$ cat config.mk
export PLATFORM = asap7
export DESIGN_NAME = apb_master_ctrl_flat
export DESIGN_NICKNAME = d
export VERILOG_FILES = /design/src/rtl/apb_bridge_pkg.sv /design/src/rtl/apb_master_ctrl_if.sv /design/src/rtl/apb_rdata_mux.sv /design/src/rtl/apb_master_ctrl.sv /design/src/flat_wrapper.sv
export SDC_FILE = /design/constraint.sdc
export NUM_CORES = 1
export LEC_CHECK = 0
export BUFFER_PORTS_ARGS = -buffer_cell BUFx2_ASAP7_75t_R
export CAP_MARGIN = 25
export CORE_MARGIN = 1
export CORE_UTILIZATION = 47
export CORNER = TC
export DETAILED_ROUTE_END_ITERATION = 8
export GPL_TIMING_DRIVEN = 1
export PLACE_DENSITY = 0.75
export SYNTH_ARGS = -nofsm -noshare
export SYNTH_HDL_FRONTEND = slang
export SYNTH_SLANG_ARGS = --single-unit
$ cat constraint.sdc
# times in ps, capacitances in fF
create_clock -name Hclk -period 320 [get_ports Hclk]
set_clock_uncertainty 20 [all_clocks]
set_input_delay 96 -clock Hclk [delete_from_list [all_inputs] [get_ports Hclk]]
set_output_delay 96 -clock Hclk [all_outputs]
set_load 2 [all_outputs]
$ cat src/rtl/apb_bridge_pkg.sv
// ----------------------------------------------------------------------------
// apb_bridge_pkg
//   Shared definitions for the AHB-to-APB bridge controller (apb_master_ctrl).
//   - state_e     : FSM state encodings (4-bit)
//   - HRESP_*     : AHB response codes
//   - is_onehot() : legality check for the registered slave select
// ----------------------------------------------------------------------------
package apb_bridge_pkg;

  // Controller states. ERR1/ERR2 form the two-cycle AHB ERROR response.
  typedef enum logic [3:0] {
    IDLE    = 4'd0,
    READ    = 4'd1,  // APB setup phase, read
    WWAIT   = 4'd2,  // AHB write data phase, Hwdata captured here
    WRITE   = 4'd3,  // APB setup phase, write
    RENABLE = 4'd4,  // APB access phase, read
    WENABLE = 4'd5,  // APB access phase, write
    ERR1    = 4'd6,  // ERROR, Hreadyout low
    ERR2    = 4'd7   // ERROR, Hreadyout high
  } state_e;

  localparam logic HRESP_OKAY  = 1'b0;
  localparam logic HRESP_ERROR = 1'b1;

  // Widest slave-select vector the one-hot helper accepts.
  localparam int MAX_NSLV = 32;

  // True when exactly one bit of v is set (zero is not one-hot).
  function automatic logic is_onehot(input logic [MAX_NSLV-1:0] v);
    return (v != '0) && ((v & (v - MAX_NSLV'(1))) == '0);
  endfunction

endpackage

$ cat src/rtl/apb_master_ctrl_if.sv
// ----------------------------------------------------------------------------
// apb_master_ctrl_if
//   Bus bundle between the AHB slave front end, the bridge controller and the
//   APB peripherals.
//   AHB side : valid, Hwrite, Haddr, tempselx, Hwdata  -> controller
//              Hreadyout, Hresp, Hrdata                -> AHB
//   APB side : Paddr, Pwdata, Pwrite, Pselx, Penable   -> peripherals
//              Prdata (slave i at [i*DW +: DW]), Pready, Pslverr -> controller
//   Modports : master (the bridge controller), slave (everything around it).
// ----------------------------------------------------------------------------
interface apb_master_ctrl_if #(
  parameter int AW   = 32,
  parameter int DW   = 32,
  parameter int NSLV = 3
) ();

  // AHB address/data phase
  logic                valid;
  logic                Hwrite;
  logic [AW-1:0]       Haddr;
  logic [NSLV-1:0]     tempselx;
  logic [DW-1:0]       Hwdata;
  logic                Hreadyout;
  logic                Hresp;
  logic [DW-1:0]       Hrdata;

  // APB
  logic [AW-1:0]       Paddr;
  logic [DW-1:0]       Pwdata;
  logic                Pwrite;
  logic [NSLV-1:0]     Pselx;
  logic                Penable;
  logic [NSLV*DW-1:0]  Prdata;
  logic [NSLV-1:0]     Pready;
  logic [NSLV-1:0]     Pslverr;

  modport master (
    input  valid, Hwrite, Haddr, tempselx, Hwdata,
    input  Prdata, Pready, Pslverr,
    output Hreadyout, Hresp, Hrdata,
    output Paddr, Pwdata, Pwrite, Pselx, Penable
  );

  modport slave (
    output valid, Hwrite, Haddr, tempselx, Hwdata,
    output Prdata, Pready, Pslverr,
    input  Hreadyout, Hresp, Hrdata,
    input  Paddr, Pwdata, Pwrite, Pselx, Penable
  );

endinterface

$ cat src/rtl/apb_rdata_mux.sv
// ----------------------------------------------------------------------------
// apb_rdata_mux
//   NSLV-way AND-OR selection of the per-slave APB return signals by the
//   registered one-hot slave select. A zero select yields all zeros.
//   Ports:
//     sel     in  NSLV     one-hot slave select
//     prdata  in  NSLV*DW  slave read data, slave i at [i*DW +: DW]
//     pready  in  NSLV     per-slave ready
//     pslverr in  NSLV     per-slave error
//     rdata   out DW       selected read data
//     ready   out 1        selected ready
//     slverr  out 1        selected error
// ----------------------------------------------------------------------------
module apb_rdata_mux #(
  parameter int DW   = 32,
  parameter int NSLV = 3
) (
  input  logic [NSLV-1:0]    sel,
  input  logic [NSLV*DW-1:0] prdata,
  input  logic [NSLV-1:0]    pready,
  input  logic [NSLV-1:0]    pslverr,
  output logic [DW-1:0]      rdata,
  output logic               ready,
  output logic               slverr
);

  // NOTE: every output of a combinational block gets a default before any
  // conditional update, otherwise synthesis infers a latch.
  always_comb begin
    rdata  = '0;
    ready  = 1'b0;
    slverr = 1'b0;
    for (int i = 0; i < NSLV; i++) begin
      rdata  = rdata | (prdata[i*DW +: DW] & {DW{sel[i]}});
      ready  = ready  | (pready[i]  & sel[i]);
      slverr = slverr | (pslverr[i] & sel[i]);
    end
  end

endmodule

$ cat src/rtl/apb_master_ctrl.sv
// ----------------------------------------------------------------------------
// apb_master_ctrl
//   AHB-to-APB bridge control FSM with APB3 wait states (Pready), slave error
//   return (Pslverr -> two-cycle AHB ERROR) and an NSLV-way read-back mux.
//   Ports:
//     Hclk     in   clock, rising edge
//     Hresetn  in   asynchronous active-low reset
//     bus      apb_master_ctrl_if.master: AHB request/response and APB bus
//   Latency (address phase to Hreadyout=1): read 3, write 4, +1 per Pready=0.
//   Hreadyout/Hresp are combinational; all APB outputs and Hrdata are
//   registered. Hrdata is loaded on the edge that ends a successful read.
//   Optional feature, macro APB_TIMEOUT_EN: abort an access after TO_CYC
//   access cycles with Pready low and return ERROR. Without the macro the
//   access waits indefinitely and no counter exists.
// ----------------------------------------------------------------------------
module apb_master_ctrl
  import apb_bridge_pkg::*;
#(
  parameter int AW     = 32,
  parameter int DW     = 32,
  parameter int NSLV   = 3,
  parameter int TO_CYC = 255
) (
  input  logic               Hclk,
  input  logic               Hresetn,
  apb_master_ctrl_if.master  bus
);

  state_e            state_q, state_d;

  // Address-phase capture
  logic [AW-1:0]     addr_q, addr_d;
  logic [NSLV-1:0]   sel_q, sel_d;
  logic              write_q, write_d;
  logic              capture;

  // Registered outputs
  logic [AW-1:0]     paddr_q;
  logic [DW-1:0]     pwdata_q;
  logic [DW-1:0]     hrdata_q;
  logic              pwrite_q;
  logic [NSLV-1:0]   pselx_q;
  logic              penable_q;

  // Combinational outputs
  logic              hreadyout;
  logic              hresp;

  // Selected slave response
  logic [DW-1:0]     mux_rdata;
  logic              mux_ready;
  logic              mux_slverr;

  logic              setup_d;   // next state is an APB setup phase
  logic              access_d;  // next state is an APB access phase
  logic              access_q;  // current state is an APB access phase
  logic              sel_ok_q;  // registered select is legal
  logic              timeout;   // access has waited too long

  apb_rdata_mux #(
    .DW   (DW),
    .NSLV (NSLV)
  ) u_rdata_mux (
    .sel     (sel_q),
    .prdata  (bus.Prdata),
    .pready  (bus.Pready),
    .pslverr (bus.Pslverr),
    .rdata   (mux_rdata),
    .ready   (mux_ready),
    .slverr  (mux_slverr)
  );

  // A new address phase is taken whenever the bridge shows ready.
  assign capture = bus.valid & hreadyout;
  assign addr_d  = capture ? bus.Haddr    : addr_q;
  assign sel_d   = capture ? bus.tempselx : sel_q;
  assign write_d = capture ? bus.Hwrite   : write_q;

  assign sel_ok_q = is_onehot(MAX_NSLV'(sel_q));
  assign access_q = (state_q == RENABLE) || (state_q == WENABLE);
  assign setup_d  = (state_d == READ)    || (state_d == WRITE);
  assign access_d = (state_d == RENABLE) || (state_d == WENABLE);

  // ---------------------------------------------------------------------------
  // Next state and AHB response
  // ---------------------------------------------------------------------------
  always_comb begin
    state_d   = state_q;
    hreadyout = 1'b0;
    hresp     = HRESP_OKAY;
    unique case (state_q)
      IDLE: begin
        hreadyout = 1'b1;
        if (bus.valid) state_d = bus.Hwrite ? WWAIT : READ;
      end
      WWAIT: state_d = WRITE;
      READ:  state_d = sel_ok_q ? RENABLE : ERR1;
      WRITE: state_d = sel_ok_q ? WENABLE : ERR1;
      RENABLE, WENABLE: begin
        if (mux_ready) begin
          if (mux_slverr) begin
            state_d = ERR1;
          end else begin
            // Completion cycle doubles as the next address phase.
            hreadyout = 1'b1;
            if (bus.valid) state_d = bus.Hwrite ? WWAIT : READ;
            else           state_d = IDLE;
          end
        end else if (timeout) begin
          state_d = ERR1;
        end
      end
      ERR1: begin
        hresp   = HRESP_ERROR;
        state_d = ERR2;
      end
      ERR2: begin
        hresp     = HRESP_ERROR;
        hreadyout = 1'b1;
        if (bus.valid) state_d = bus.Hwrite ? WWAIT : READ;
        else           state_d = IDLE;
      end
      default: state_d = IDLE;
    endcase
  end

  // ---------------------------------------------------------------------------
  // State and output registers. APB outputs are derived from the next state so
  // they are valid for the whole of the state they belong to.
  // ---------------------------------------------------------------------------
  // NOTE: sequential state uses non-blocking assignments so every flop samples
  // pre-edge values regardless of statement order.
  always_ff @(posedge Hclk or negedge Hresetn) begin
    if (!Hresetn) begin
      state_q   <= IDLE;
      addr_q    <= '0;
      sel_q     <= '0;
      write_q   <= 1'b0;
      paddr_q   <= '0;
      pwdata_q  <= '0;
      hrdata_q  <= '0;
      pwrite_q  <= 1'b0;
      pselx_q   <= '0;
      penable_q <= 1'b0;
    end else begin
      state_q   <= state_d;
      addr_q    <= addr_d;
      sel_q     <= sel_d;
      write_q   <= write_d;

      // An illegal select never reaches the APB bus.
      if ((setup_d || access_d) && is_onehot(MAX_NSLV'(sel_d))) pselx_q <= sel_d;
      else                                                       pselx_q <= '0;
      penable_q <= access_d;

      // Paddr/Pwrite change only on setup entry and hold otherwise.
      if (setup_d) begin
        paddr_q  <= addr_d;
        pwrite_q <= write_d;
      end

      if (state_q == WWAIT) pwdata_q <= bus.Hwdata;

      if ((state_q == RENABLE) && mux_ready && !mux_slverr) hrdata_q <= mux_rdata;
    end
  end

  // ---------------------------------------------------------------------------
  // Access timeout
  // ---------------------------------------------------------------------------
`ifdef APB_TIMEOUT_EN
  localparam int CNT_W = (TO_CYC < 2) ? 1 : $clog2(TO_CYC);

  logic [CNT_W-1:0] to_cnt_q;

  // to_cnt_q holds the number of earlier access cycles with Pready low, so
  // the TO_CYC-th such cycle is the one that aborts.
  assign timeout = access_q && (to_cnt_q == CNT_W'(TO_CYC - 1));

  always_ff @(posedge Hclk or negedge Hresetn) begin
    if (!Hresetn) begin
      to_cnt_q <= '0;
    end else if (setup_d) begin
      to_cnt_q <= '0;
    end else if (access_q && !mux_ready && !timeout) begin
      to_cnt_q <= to_cnt_q + CNT_W'(1);
    end
  end
`else
  logic unused_to_cyc;

  assign timeout       = 1'b0;
  assign unused_to_cyc = (TO_CYC != 0) | access_q;
`endif

  // ---------------------------------------------------------------------------
  // Outputs
  // ---------------------------------------------------------------------------
  assign bus.Hreadyout = hreadyout;
  assign bus.Hresp     = hresp;
  assign bus.Hrdata    = hrdata_q;
  assign bus.Paddr     = paddr_q;
  assign bus.Pwdata    = pwdata_q;
  assign bus.Pwrite    = pwrite_q;
  assign bus.Pselx     = pselx_q;
  assign bus.Penable   = penable_q;

endmodule
$ cat src/flat_wrapper.sv
// flat-port wrapper written by rule: the top's interface ports become plain ports
module apb_master_ctrl_flat import apb_bridge_pkg::*;
#(
  parameter int AW     = 32,
  parameter int DW     = 32,
  parameter int NSLV   = 3,
  parameter int TO_CYC = 255
)
  (Hclk, Hresetn, bus_valid, bus_Hwrite, bus_Haddr, bus_tempselx, bus_Hwdata, bus_Prdata, bus_Pready, bus_Pslverr, bus_Hreadyout, bus_Hresp, bus_Hrdata, bus_Paddr, bus_Pwdata, bus_Pwrite, bus_Pselx, bus_Penable);
  apb_master_ctrl_if #(.AW(AW), .DW(DW), .NSLV(NSLV)) bus_i ();
  input  logic Hclk;
  input  logic Hresetn;
  input wire logic [$bits(bus_i.valid)-1:0] bus_valid;
  input wire logic [$bits(bus_i.Hwrite)-1:0] bus_Hwrite;
  input wire logic [$bits(bus_i.Haddr)-1:0] bus_Haddr;
  input wire logic [$bits(bus_i.tempselx)-1:0] bus_tempselx;
  input wire logic [$bits(bus_i.Hwdata)-1:0] bus_Hwdata;
  input wire logic [$bits(bus_i.Prdata)-1:0] bus_Prdata;
  input wire logic [$bits(bus_i.Pready)-1:0] bus_Pready;
  input wire logic [$bits(bus_i.Pslverr)-1:0] bus_Pslverr;
  output wire logic [$bits(bus_i.Hreadyout)-1:0] bus_Hreadyout;
  output wire logic [$bits(bus_i.Hresp)-1:0] bus_Hresp;
  output wire logic [$bits(bus_i.Hrdata)-1:0] bus_Hrdata;
  output wire logic [$bits(bus_i.Paddr)-1:0] bus_Paddr;
  output wire logic [$bits(bus_i.Pwdata)-1:0] bus_Pwdata;
  output wire logic [$bits(bus_i.Pwrite)-1:0] bus_Pwrite;
  output wire logic [$bits(bus_i.Pselx)-1:0] bus_Pselx;
  output wire logic [$bits(bus_i.Penable)-1:0] bus_Penable;
  assign bus_i.valid = bus_valid;
  assign bus_i.Hwrite = bus_Hwrite;
  assign bus_i.Haddr = bus_Haddr;
  assign bus_i.tempselx = bus_tempselx;
  assign bus_i.Hwdata = bus_Hwdata;
  assign bus_i.Prdata = bus_Prdata;
  assign bus_i.Pready = bus_Pready;
  assign bus_i.Pslverr = bus_Pslverr;
  assign bus_Hreadyout = bus_i.Hreadyout;
  assign bus_Hresp = bus_i.Hresp;
  assign bus_Hrdata = bus_i.Hrdata;
  assign bus_Paddr = bus_i.Paddr;
  assign bus_Pwdata = bus_i.Pwdata;
  assign bus_Pwrite = bus_i.Pwrite;
  assign bus_Pselx = bus_i.Pselx;
  assign bus_Penable = bus_i.Penable;
  apb_master_ctrl #(.AW(AW), .DW(DW), .NSLV(NSLV), .TO_CYC(TO_CYC)) u_core (.Hclk(Hclk), .Hresetn(Hresetn), .bus(bus_i));
endmodule
== Yosys cells after proc, flatten, opt, wreduce, memory -nomap -nowiden ==
Cells that the tools add are included.

* Add/subtract/negate cells: 2
* $mul: 0
* Divide/modulo/power cells: 0
* Order comparisons: 0
* Equal/unequal tests: 11
* Shift operators: 0
* Muxes and demuxes: 16
* Bitwise logic cells: 18
* Reduce and logical (&&, ||, !) cells: 17

{| class="wikitable"
|+ Operator list
! cell !! number
|-
| bitwise AND 32 bit || 3
|-
| bitwise AND 3 x 32 -> 32 bit || 2
|-
| zero test 32 bit || 2
|-
| OR 32 bit || 2
|-
| 2-to-1 mux 32 bit || 1
|-
| case mux 4 bit (7 select lines) || 1
|-
| == test 4 x 3 -> 1 bit, second input constant || 6
|-
| 2-to-1 mux 4 bit || 4
|-
| == test 4 x 2 -> 1 bit, second input constant || 3
|-
| == test 4 x 1 -> 1 bit, second input constant || 2
|-
| subtractor 3 x 1 -> 4 bit, second input constant || 2
|-
| bitwise AND 1 bit || 7
|-
| 2-to-1 mux 2 bit || 3
|-
| 2-to-1 mux 3 bit || 2
|-
| nonzero test 3 bit || 2
|-
| OR reduction 2 bit || 3
|-
| logical AND 1 bit || 5
|-
| zero test 4 bit || 1
|-
| 2-to-1 mux 1 bit || 4
|-
| OR 1 bit || 4
|-
| logical OR 1 bit || 3
|-
| case mux 1 bit (2 select lines) || 1
|-
| zero test 1 bit || 1
|}

* Flip-flop bits (word level): 141
* Latch bits: 0
* Memory bits (writable): 0
* Memory bits (read-only): 0
* Bits of input ports: 173
* Output and inout port bits: 103
* Word-level logic and storage cells: 74
* Memories kept: 0

== Logic depth before layout (Yosys ltp) ==
Gate-level depths: netlist of the first run.

* Word-level depth: 14
* Mapped depth: 9
* Mapped depth without buffers: 6

== By module ==
A second synthesis of the first run with hierarchy kept.

* Cell total of the unflattened synthesis: 630
* Area total of the unflattened synthesis: 95.718 um^2

{| class="wikitable"
|+ By module, submodules not included
! module !! times used !! cells an instance !! area each (um^2) !! sequential area each (um^2)
|-
| apb_master_ctrl || 1 || 587 || 88.807 || 53.071
|-
| apb_rdata_mux || 1 || 43 || 6.911 || 0.000
|}

== Worst setup path after synthesis of the first run ==
No wires, ideal clock.

* Kind: reg2out
* Start: register u_core.sel_q[1]
* End: output port bus_Hreadyout
* Arrival time: 237.2 ps
* Required time: 204.0 ps
* Slack: -33.2 ps
* Cell stages (with the launch flop): 6
* Buffers on the path: 1
* Cell sequence: DFFASRHQNx1 INVx2 AO222x2 AO22x1 BUFx2 AND2x2

* Longest elaborated chain between the ends: 6
* Elaborated cells between the ends (all ways): 9
* Classes of those cells: mux (3); bitwise (6)

{| class="wikitable"
|+ Ends and longest elaborated chain
! element !! RTL line !! RTL
|-
| start, declared || apb_master_ctrl.sv:33 || <nowiki>logic [NSLV-1:0] sel_q, sel_d;</nowiki>
|-
| start signal, assigned || apb_master_ctrl.sv:148 || <nowiki>sel_q <= sel_d;</nowiki>
|-
| bitwise AND 1 bit || apb_rdata_mux.sv:36 || <nowiki>slverr = slverr | (pslverr[i] & sel[i]);</nowiki>
|-
| OR 1 bit (2 in series) || apb_rdata_mux.sv:36 ||
|-
| 2-to-1 mux 1 bit || apb_master_ctrl.sv:101 || <nowiki>if (mux_slverr) begin</nowiki>
|-
| 2-to-1 mux 1 bit * || apb_master_ctrl.sv:100 || <nowiki>if (mux_ready) begin</nowiki>
|-
| case mux 1 bit (2 select lines) * || apb_master_ctrl.sv:91 || <nowiki>unique case (state_q)</nowiki>
|-
| end, declared || flat_wrapper.sv:21 || <nowiki>output wire logic [$bits(bus_i.Hreadyout)-1:0] bus_Hreadyout;</nowiki>
|}

Mark *: on every way between the ends. The rest lies on a longest branch, timed or not.

== Final worst setup path of the first run ==
* Start: register u_core.sel_q[0]
* End: output port bus_Hreadyout

The elaborated chain is that of the path after synthesis.

==> results of run 1 <==
## power groups by stage
stage | logic [W] | registers [W] | clock network (W)
after global placement | 0.00181 | 0.00107 | 0
after CTS | 0.00199 | 0.00107 | 0.000479
after detailed placement | 0.00183 | 0.00107 | 0
final | 0.00215 | 0.00109 | 0.000474
after floorplan | 0.00137 | 0.00106 | 0
after global routing | 0.00223 | 0.00110 | 0.000498
## metal layers
metal | wire [um] | up-vias | global-route usage
M1 | - | 3149 | -
M3 | 1205 | 736 | 0.2039
M4 | 359 | 157 | 0.04398
M7 | 0 | - | 0
M2 | 910 | 4502 | 0.2540
M5 | 145 | 2 | 0.04353
M6 | 0 | 0 | 0
## cells by family after synthesis
kind of cell	Yosys count
AO/OA/AOI/OAI	216
XOR/XNOR	1
buffers and inverters	230
flip-flops	140
other	1
AND/OR/NAND/NOR	130
## Yosys cell counts (4+ instances only)
cell and instances:
INVx1 174, DFFASRHQNx1 140, AO21x1 99, BUFx2 47, OA21x2 39, NAND2x1 38, NOR2x1 36, AND4x1 35
AO222x2 34, OAI21x1 30, AND2x2 8, AOI21x1 4, BUFx6f 4, OA211x2 4
## area by class of cell
type,instances,area share
Clock inverter,9,0.005308
Multi-Input combinational cell,347,0.2650
Sequential cell,140,0.3646
Timing Repair Buffer,362,0.2207
Tie cell,140,0.04207
Tap cell,108,0.02163
Inverter,177,0.05359
Clock buffer,20,0.02714
## state kept, by name (all words and copies together) (netlist names), 3 cells and up
name and count:
u_core.bus.Pwdata 32, u_core.addr_q 32, u_core.bus.Hrdata 32, u_core.sel_q 3
u_core.state_q 3, u_core.bus.Paddr 32, u_core.bus.Pselx 3
## worst max path at each step
stage	slack, ps	to	cells past startpoint
2_1_floorplan	-23	u_core.bus.Paddr[25]	7
3_3_place_gp	-55	u_core.bus.Paddr[11]	7
3_5_place_dp	-58	u_core.bus.Hrdata[26]	9
4_1_cts	-86	bus_Hreadyout	5
5_1_grt	-90	bus_Hreadyout	5
6_report	-79	bus_Hreadyout	5
## metrics by stage
stage	worst slack, ps	util	hold WS [ps]	TNS, ps	instances
5_1_grt	-89.84	0.6822	5.782	-3383	1303
2_1_floorplan	-23.29	-	33.71	-905.0	857
4_1_cts	-85.65	0.6644	8.050	-1665	1286
3_3_place_gp	-55.35	0.6196	35.27	-3975	1239
3_5_place_dp	-57.69	0.6196	37.64	-4461	1239
6_report	-79.43	0.6822	8.394	-2765	1303
## critical path, stage by stage (launching register included)
cell         delay, ps
DFFASRHQNx1         67
INVx3               12
AO222x2             49
AO22x2              33
AND2x4              22
BUFx6f              17
## what timing repair did
action                     4_1_cts  5_1_grt
setup buffers                    9       17
pin swaps                        6       16
gates cloned                     9        4
setup endpoints to repair       70      106
gates resized for setup         49       43
==> qor.csv, run 1 <==
metric;value;unit
crit_fanout;3;
multi_input_area;38.58;um2
path_clk_slew;15;ps
synth_xor_area_frac;0.001582;
yosys.area_share.simple;0.1198;
cts_tree;done;
layout_setup_ws;-79.43;ps
die_width;16.69;um
min_path_type;in -> async;
yosysTopAreaCellShare;0.5234;
grtUsageTotal;0.1098;
grt_max_degree;64;
synth_async_sr_flop_share;1.000;
core.rowCount;54;
seq_area_frac_synth;0.5234;
cap_violations;0;
grt_pass1_vias;7825;
fp.dieH;16.69;um
hold_viol_final;0;
startpoint;u_core.sel_q[0];
max_clock_freq;2504;MHz
cp_data_required_time;204;ps
syn_inst;718;
dpl-instance-area;132.2;um2
wire_per_inst;2.011;um
fin_crit_sh;1.248;
fillers;1105;
timing.rr.end;u_core.bus.Paddr[6];
core;213.4;um2
powerDensity;25490;nW/um2
critPathLaunchType;register;
synth_area_leader_cell;DFFASRHQNx1;
swShare;0.3853;
cts_made_buffers;17;
worstPathArrival;283;ps
r2r_setup_slack;-52;ps
synth_adder_area_share;0;
synthTopCellsByArea;DFFASRHQNx1, AO21x1, INVx1, AO222x2, OA21x2;
p_sw;0.001430;W
detail-route-antenna-nets;0;
routed_wl;2620;um
gp_congestion;0.5531;
initial_core_util;0.4753;
syn_area_per_cell;0.1412;um2
drtIter0Drc;201;
fin_nets;1358;
p_clk_frac;0.128;
irDropWorstVdd;8056;uV
clk_path_buf_depth;2;
violations;setup timing;
rsz0062_at_grt;true;
stdcell_area;145.6;um2
synth_comb_area_leader;compound AO/OA/AOI/OAI gates;
diodes;0;
cts_root_buffer;BUFx4;
hold_buffers;0;
status;finished, violations left;
p_leak;110.0;nW
comb_power_share;0.579;
reg2reg_depth;10;
die-area;278.5;um2
synth_flop_cell;DFFASRHQNx1;
syn_area;101.4;um2
p_int;0.002281;W
port_buffers;275;
vias;8546;
hpwl;1839;um
first_pass_iters;3;
synth_compound_area_frac;0.2367;
grt_remaining_overflow;0;
clock-sinks;140;
yosysWarnings;1;
seqPwrFrac;0.293;
final_common_cell;BUFx2;
crit_type;reg -> out;
syn_to_final_growth;43.55;%
insertion_delay;83;ps
ys_types;30;
drive_above_1_share;0.4360;
ys_ff_latch;140;
viasPerCell;6.559;
p_total;0.003710;W
cp-end-kind;output pin;
area.sequential;53.07;um2
io_pins;276;
grt_pass1_wl;3965;um
fin_crit;399.4;ps
drc;0;
cts_htree_levels;4;
worst_pin_slew;138.6;ps
final-setup-viol-count;104;
mostFrequentLayoutCells;BUFx2, INVx1, DFFASRHQNx1, TIEHIx1, AO21x1;
relSlewSlack;0.5668;
r2r_start;u_core.sel_q[0];
slew_viol_final;0;
No activity file was read; power rests on OpenSTA's default activity.
==> inputs of run 2 (changes only) <==
CORE_UTILIZATION = 45   (was 47)
PLACE_DENSITY = 0.84   (was 0.75)
==> qor.csv, run 2 (synthesis results as in run 1) <==
metric;value;unit;change
tns;-4577;ps;-1812 ps
crit_type;reg -> out;;
fin_nets;1369;;+0.81%
fin_crit;405.0;ps;+5.576 ps
final_common_cell;BUFx2;;
min_path_type;in -> reg;;
max_clock_freq;2469;MHz;-1.4%
grtUsageTotal;0.1123;;+0.002507
stdcell_count;1319;;+1.2%
core.rowCount;55;;+1.9%
die-area;289.4;um2;+3.9%
fp.dieH;17.01;um;+1.9%
viasPerCell;6.609;;+0.76%
first_pass_iters;3;;unchanged
core;222.1;um2;+4.1%
cts_tree;done;;
hold_buffers;0;;unchanged
hold_viol_final;0;;unchanged
dp.cells;1242;;+0.24%
fin_crit_sh;1.266;;+0.01743
grt_pass1_wl;4132;um;+4.2%
status;finished, violations left;;
critPathLaunchType;register;;
cts_root_buffer;BUFx4;;
grt_remaining_overflow;0;;unchanged
mostFrequentLayoutCells;BUFx2, INVx1, DFFASRHQNx1, TIEHIx1, AO21x1;;
irDropWorstVdd;8207;uV;+1.9%
detail-route-antenna-nets;0;;unchanged
clk_path_buf_depth;2;;unchanged
hold_path.startpoint;bus_Hwdata[25];;
grt_max_degree;84;;+31%
cts_made_buffers;17;;unchanged
reg2reg_depth;11;;+1
layout_setup_ws;-85.01;ps;-5.576 ps
r2r_start;u_core.sel_q[1];;
worstPathArrival;289;ps;+6 ps
cts_htree_levels;4;;unchanged
clock-sinks;140;;unchanged
slew_viol_final;0;;unchanged
vias;8717;;+2.0%
wire_per_inst;2.072;um;+3.0%
drc;0;;unchanged
r2r_setup_slack;-65;ps;-13 ps
worst_pin_slew;201.0;ps;+62.33 ps
die_width;17.01;um;+1.9%
drtIter0Drc;280;;+39%
gp_congestion;0.5520;;-0.20%
hold_ws;11.93;ps;+3.536 ps
cp-end-kind;output pin;;
insertion_delay;83;ps;about the same
routed_wl;2733;um;+4.3%
drive_above_1_share;0.4433;;+0.007358
initial_core_util;0.4565;;-0.01875
min_to;u_core.bus.Pwdata[25];;
post-place-ws;-58.36;ps;-0.6648 ps
hold_depth;2;;
violations;setup timing;;
port_buffers;275;;unchanged
relSlewSlack;0.3720;;-0.1948
diodes;0;;unchanged
grt_pass1_vias;8202;;+4.8%
io_pins;276;;unchanged
crit_fanout;3;;unchanged
p_leak;114.1;nW;+3.7%
hpwl;1912;um;+4.0%
cp_data_required_time;204;ps;about the same
cap_violations;0;;unchanged
syn_to_final_growth;45.92;%;
timing.rr.end;u_core.bus.Hrdata[28];;
powerDensity;26140;nW/um2;+2.6%
rsz0062_at_grt;true;;
path_clk_slew;16;ps;about the same
final-setup-viol-count;109;;+4.8%
-- run 2: critical path, stage by stage, from the launching register on --
cell,delay [ps]
DFFASRHQNx1,74
BUFx3,28
OA222x2,32
AO22x2,31
AND2x4,22
BUFx6f,17
-- run 2: layout make-up --
| cell class | count | area (um2) |
|---|---|---|
| clock buffer | 22 | 4.228 |
| clock inverter | 10 | 0.9623 |
| sequential | 140 | 53.07 |
| multi-input combinational | 347 | 38.62 |
| timing repair buffer | 373 | 33.93 |
| tap | 110 | 3.208 |
| tie | 140 | 6.124 |
| inverter | 177 | 7.829 |
| fill | 1084 | 74.15 |
-- run 2: per-layer routing --
layer | vias to the layer above | part of all wire | wire [um] | GRT usage
M1 | 3175 | - | - | -
M2 | 4597 | 0.33 | 895 | 0.2570
M3 | 787 | 0.47 | 1297 | 0.2202
M4 | 156 | 0.14 | 395 | 0.03946
M5 | 2 | 0.053 | 145 | 0.03761
M6 | 0 | 0 | 0 | 0
M7 | - | 0 | 0 | 0
-- run 2: worst max-delay path by stage --
stage	from	end	slack (ps)	cells past startpoint
global placement	bus_Pslverr[2]	u_core.bus.Pselx[2]	-56	8
detailed placement	bus_Pslverr[1]	u_core.bus.Pselx[2]	-58	8
CTS	u_core.sel_q[1]	bus_Hreadyout	-84	5
finish	u_core.sel_q[1]	bus_Hreadyout	-85	5
floorplan	u_core.sel_q[1]	u_core.bus.Paddr[25]	-23	7
global route	u_core.sel_q[1]	bus_Hreadyout	-92	5
-- run 2: timing repair --
item | in CTS | in global routing
gates resized for setup | 87 | 48
setup buffers | 27 | 10
pin swaps | 15 | 23
cloned | 17 | 0
endpoints found under the setup margin | 84 | 110
-- run 2: where the power goes --
part	switching [W]	internal, W	leakage (nW)
sequential	0.000173	0.000918	25.5
combinational	0.00109	0.00118	81.1
clock	0.000221	0.000288	7.44
total	0.00148	0.00238	114
-- run 2: metrics by stage --
stage / total power [W] / util / area (um2)
2_1_floorplan: 0.002427 / - / 107.9
3_3_place_gp: 0.002903 / 0.5961 / 132.4
3_5_place_dp: 0.002934 / 0.5961 / 132.4
4_1_cts: 0.003738 / 0.6542 / 145.3
5_1_grt: 0.003988 / 0.6662 / 148.0
6_report: 0.003868 / 0.6662 / 148.0
==> inputs of run 3 (changes only) <==
RECOVER_POWER = 100   (was default)
==> qor.csv, run 3 (synthesis results as in run 1) <==
metric;value;unit;change
status;finished, violations left;;
violations;slew limit, setup timing;;
syn_to_final_growth;45.74;%;
port_buffers;275;;unchanged
grt_max_degree;84;;unchanged
drc;0;;unchanged
max_clock_freq;2464;MHz;-0.19%
drtIter0Drc;297;;+6.1%
relSlewSlack;-0.2981;;-0.6701
slew_viol_final;84;;+84
irDropWorstVdd;8212;uV;about the same
p_leak;113.7;nW;-0.36%
detail-route-antenna-nets;0;;unchanged
grt_pass1_wl;4132;um;unchanged
cts_tree;done;;
fin_crit_sh;1.268;;+0.002366
grt_remaining_overflow;0;;unchanged
core.rowCount;55;;unchanged
die-area;289.4;um2;unchanged
initial_core_util;0.4565;;unchanged
first_pass_iters;6;;+3
mostFrequentLayoutCells;BUFx2, INVx1, DFFASRHQNx1, TIEHIx1, AO21x1;;
hold_viol_final;0;;unchanged
cts_root_buffer;BUFx4;;
post-place-ws;-58.36;ps;unchanged
rsz0062_at_grt;true;;
cp_data_required_time;204;ps;about the same
cts_htree_levels;4;;unchanged
io_pins;276;;unchanged
final_common_cell;BUFx2;;
clk_path_buf_depth;2;;unchanged
critPathLaunchType;register;;
vias;8669;;-0.55%
grt_pass1_vias;8202;;unchanged
min_path_type;in -> reg;;
cts_made_buffers;17;;unchanged
hpwl;1912;um;unchanged
clock-sinks;140;;unchanged
viasPerCell;6.572;;-0.55%
grtUsageTotal;0.1123;;unchanged
gp_congestion;0.5520;;unchanged
core;222.1;um2;unchanged
cap_violations;0;;unchanged
fin_util;0.6653;;-0.0008530
crit_type;reg -> out;;
routed_wl;2739;um;+0.22%
path_clk_slew;16;ps;about the same
final-setup-viol-count;121;;+11%
grt_use_m2;0.2570;;unchanged
worstPathArrival;290;ps;about the same
cp-end-kind;output pin;;
dpl-instance-area;132.4;um2;unchanged
wire_per_inst;2.077;um;+0.22%
layout_setup_ws;-85.77;ps;-0.7571 ps
grt_util_m3;0.2202;;unchanged
hold_ws;11.92;ps;-0.007700 ps
fin_crit;405.8;ps;+0.7571 ps
worst_pin_slew;415.4;ps;+214.4 ps
drive_above_1_share;0.4433;;unchanged
fp.dieH;17.01;um;unchanged
stdcell_area;147.8;um2;-0.13%
diodes;0;;unchanged
grtUsagem4;0.03946;;unchanged
fin_nets;1369;;unchanged
powerDensity;26160;nW/um2;about the same
grt.busiest_layer;M2;;
die_width;17.01;um;unchanged
insertion_delay;83;ps;about the same
crit_fanout;3;;unchanged
p_total;0.003867;W;about the same
run 3: cell types whose count changed in the layout (fill, tap and decap cells not counted):
cell	change
BUFx2	+3
BUFx6f	-3
BUFx3	-1
BUFx4f	+1
run 3: power by group:
| group | leakage (nW) | switching, W | internal, W | total, W |
|---|---|---|---|---|
| Combinational | 80.7 | 0.00109 | 0.00118 | 0.00227 |
| Clock | 7.44 | 0.000221 | 0.000288 | 0.000508 |
| Sequential | 25.5 | 0.000173 | 0.000919 | 0.00109 |
run 3: what timing repair did:
| item | CTS | global route |
|---|---|---|
| endpoints found under the hold margin | 0 | 0 |
| gates resized for setup | 87 | 48 |
| setup buffers | 27 | 10 |
| gates cloned | 17 | 0 |
| pin swaps | 15 | 23 |
| setup endpoints to repair | 84 | 110 |
| hold buffers | 0 | 0 |
run 3: area by class of cell:
type / count / area, um2
Tap cell: 110 / 3.208
Inverter: 177 / 7.829
Clock buffer: 22 / 4.228
Fill cell: 1086 / 74.34
Multi-Input combinational cell: 347 / 38.62
Tie cell: 140 / 6.124
Sequential cell: 140 / 53.07
Timing Repair Buffer: 373 / 33.74
Clock inverter: 10 / 0.9623
run 3: worst paths after layout:
check                           depth (start not counted)             from  slack (ps)                    end
worst max-delay path                                    5  u_core.sel_q[1]         -86          bus_Hreadyout
max in group asynchronous                               2          Hresetn          98      u_core.addr_q[15]
worst min-delay path                                    2   bus_Hwdata[25]          12  u_core.bus.Pwdata[25]
worst max register to register                         11  u_core.sel_q[1]         -65  u_core.bus.Hrdata[28]
worst min register to register                          1   u_core.write_q          38         u_core.write_q
min in group asynchronous                               2          Hresetn          58  u_core.bus.Hrdata[24]
run 3: critical path: stages, from the launching register on:
cell and delay (ps):
DFFASRHQNx1 74, BUFx3 28, OA222x2 32, AO22x2 31, AND2x4 22, BUFx6f 17
run 3: stage by stage:
stage               setup TNS, ps  std cells
floorplan                  -905.0        857
global placement            -3214       1242
finish                      -4645       1319
CTS                         -3170       1318
global route                -5263       1319
detailed placement          -3421       1242
run 3: layer usage:
layer	vias up	wire, um
M2	4590	888
M6	0	0
M3	754	1301
M7	-	0
M1	3175	-
M5	0	146
M4	150	403
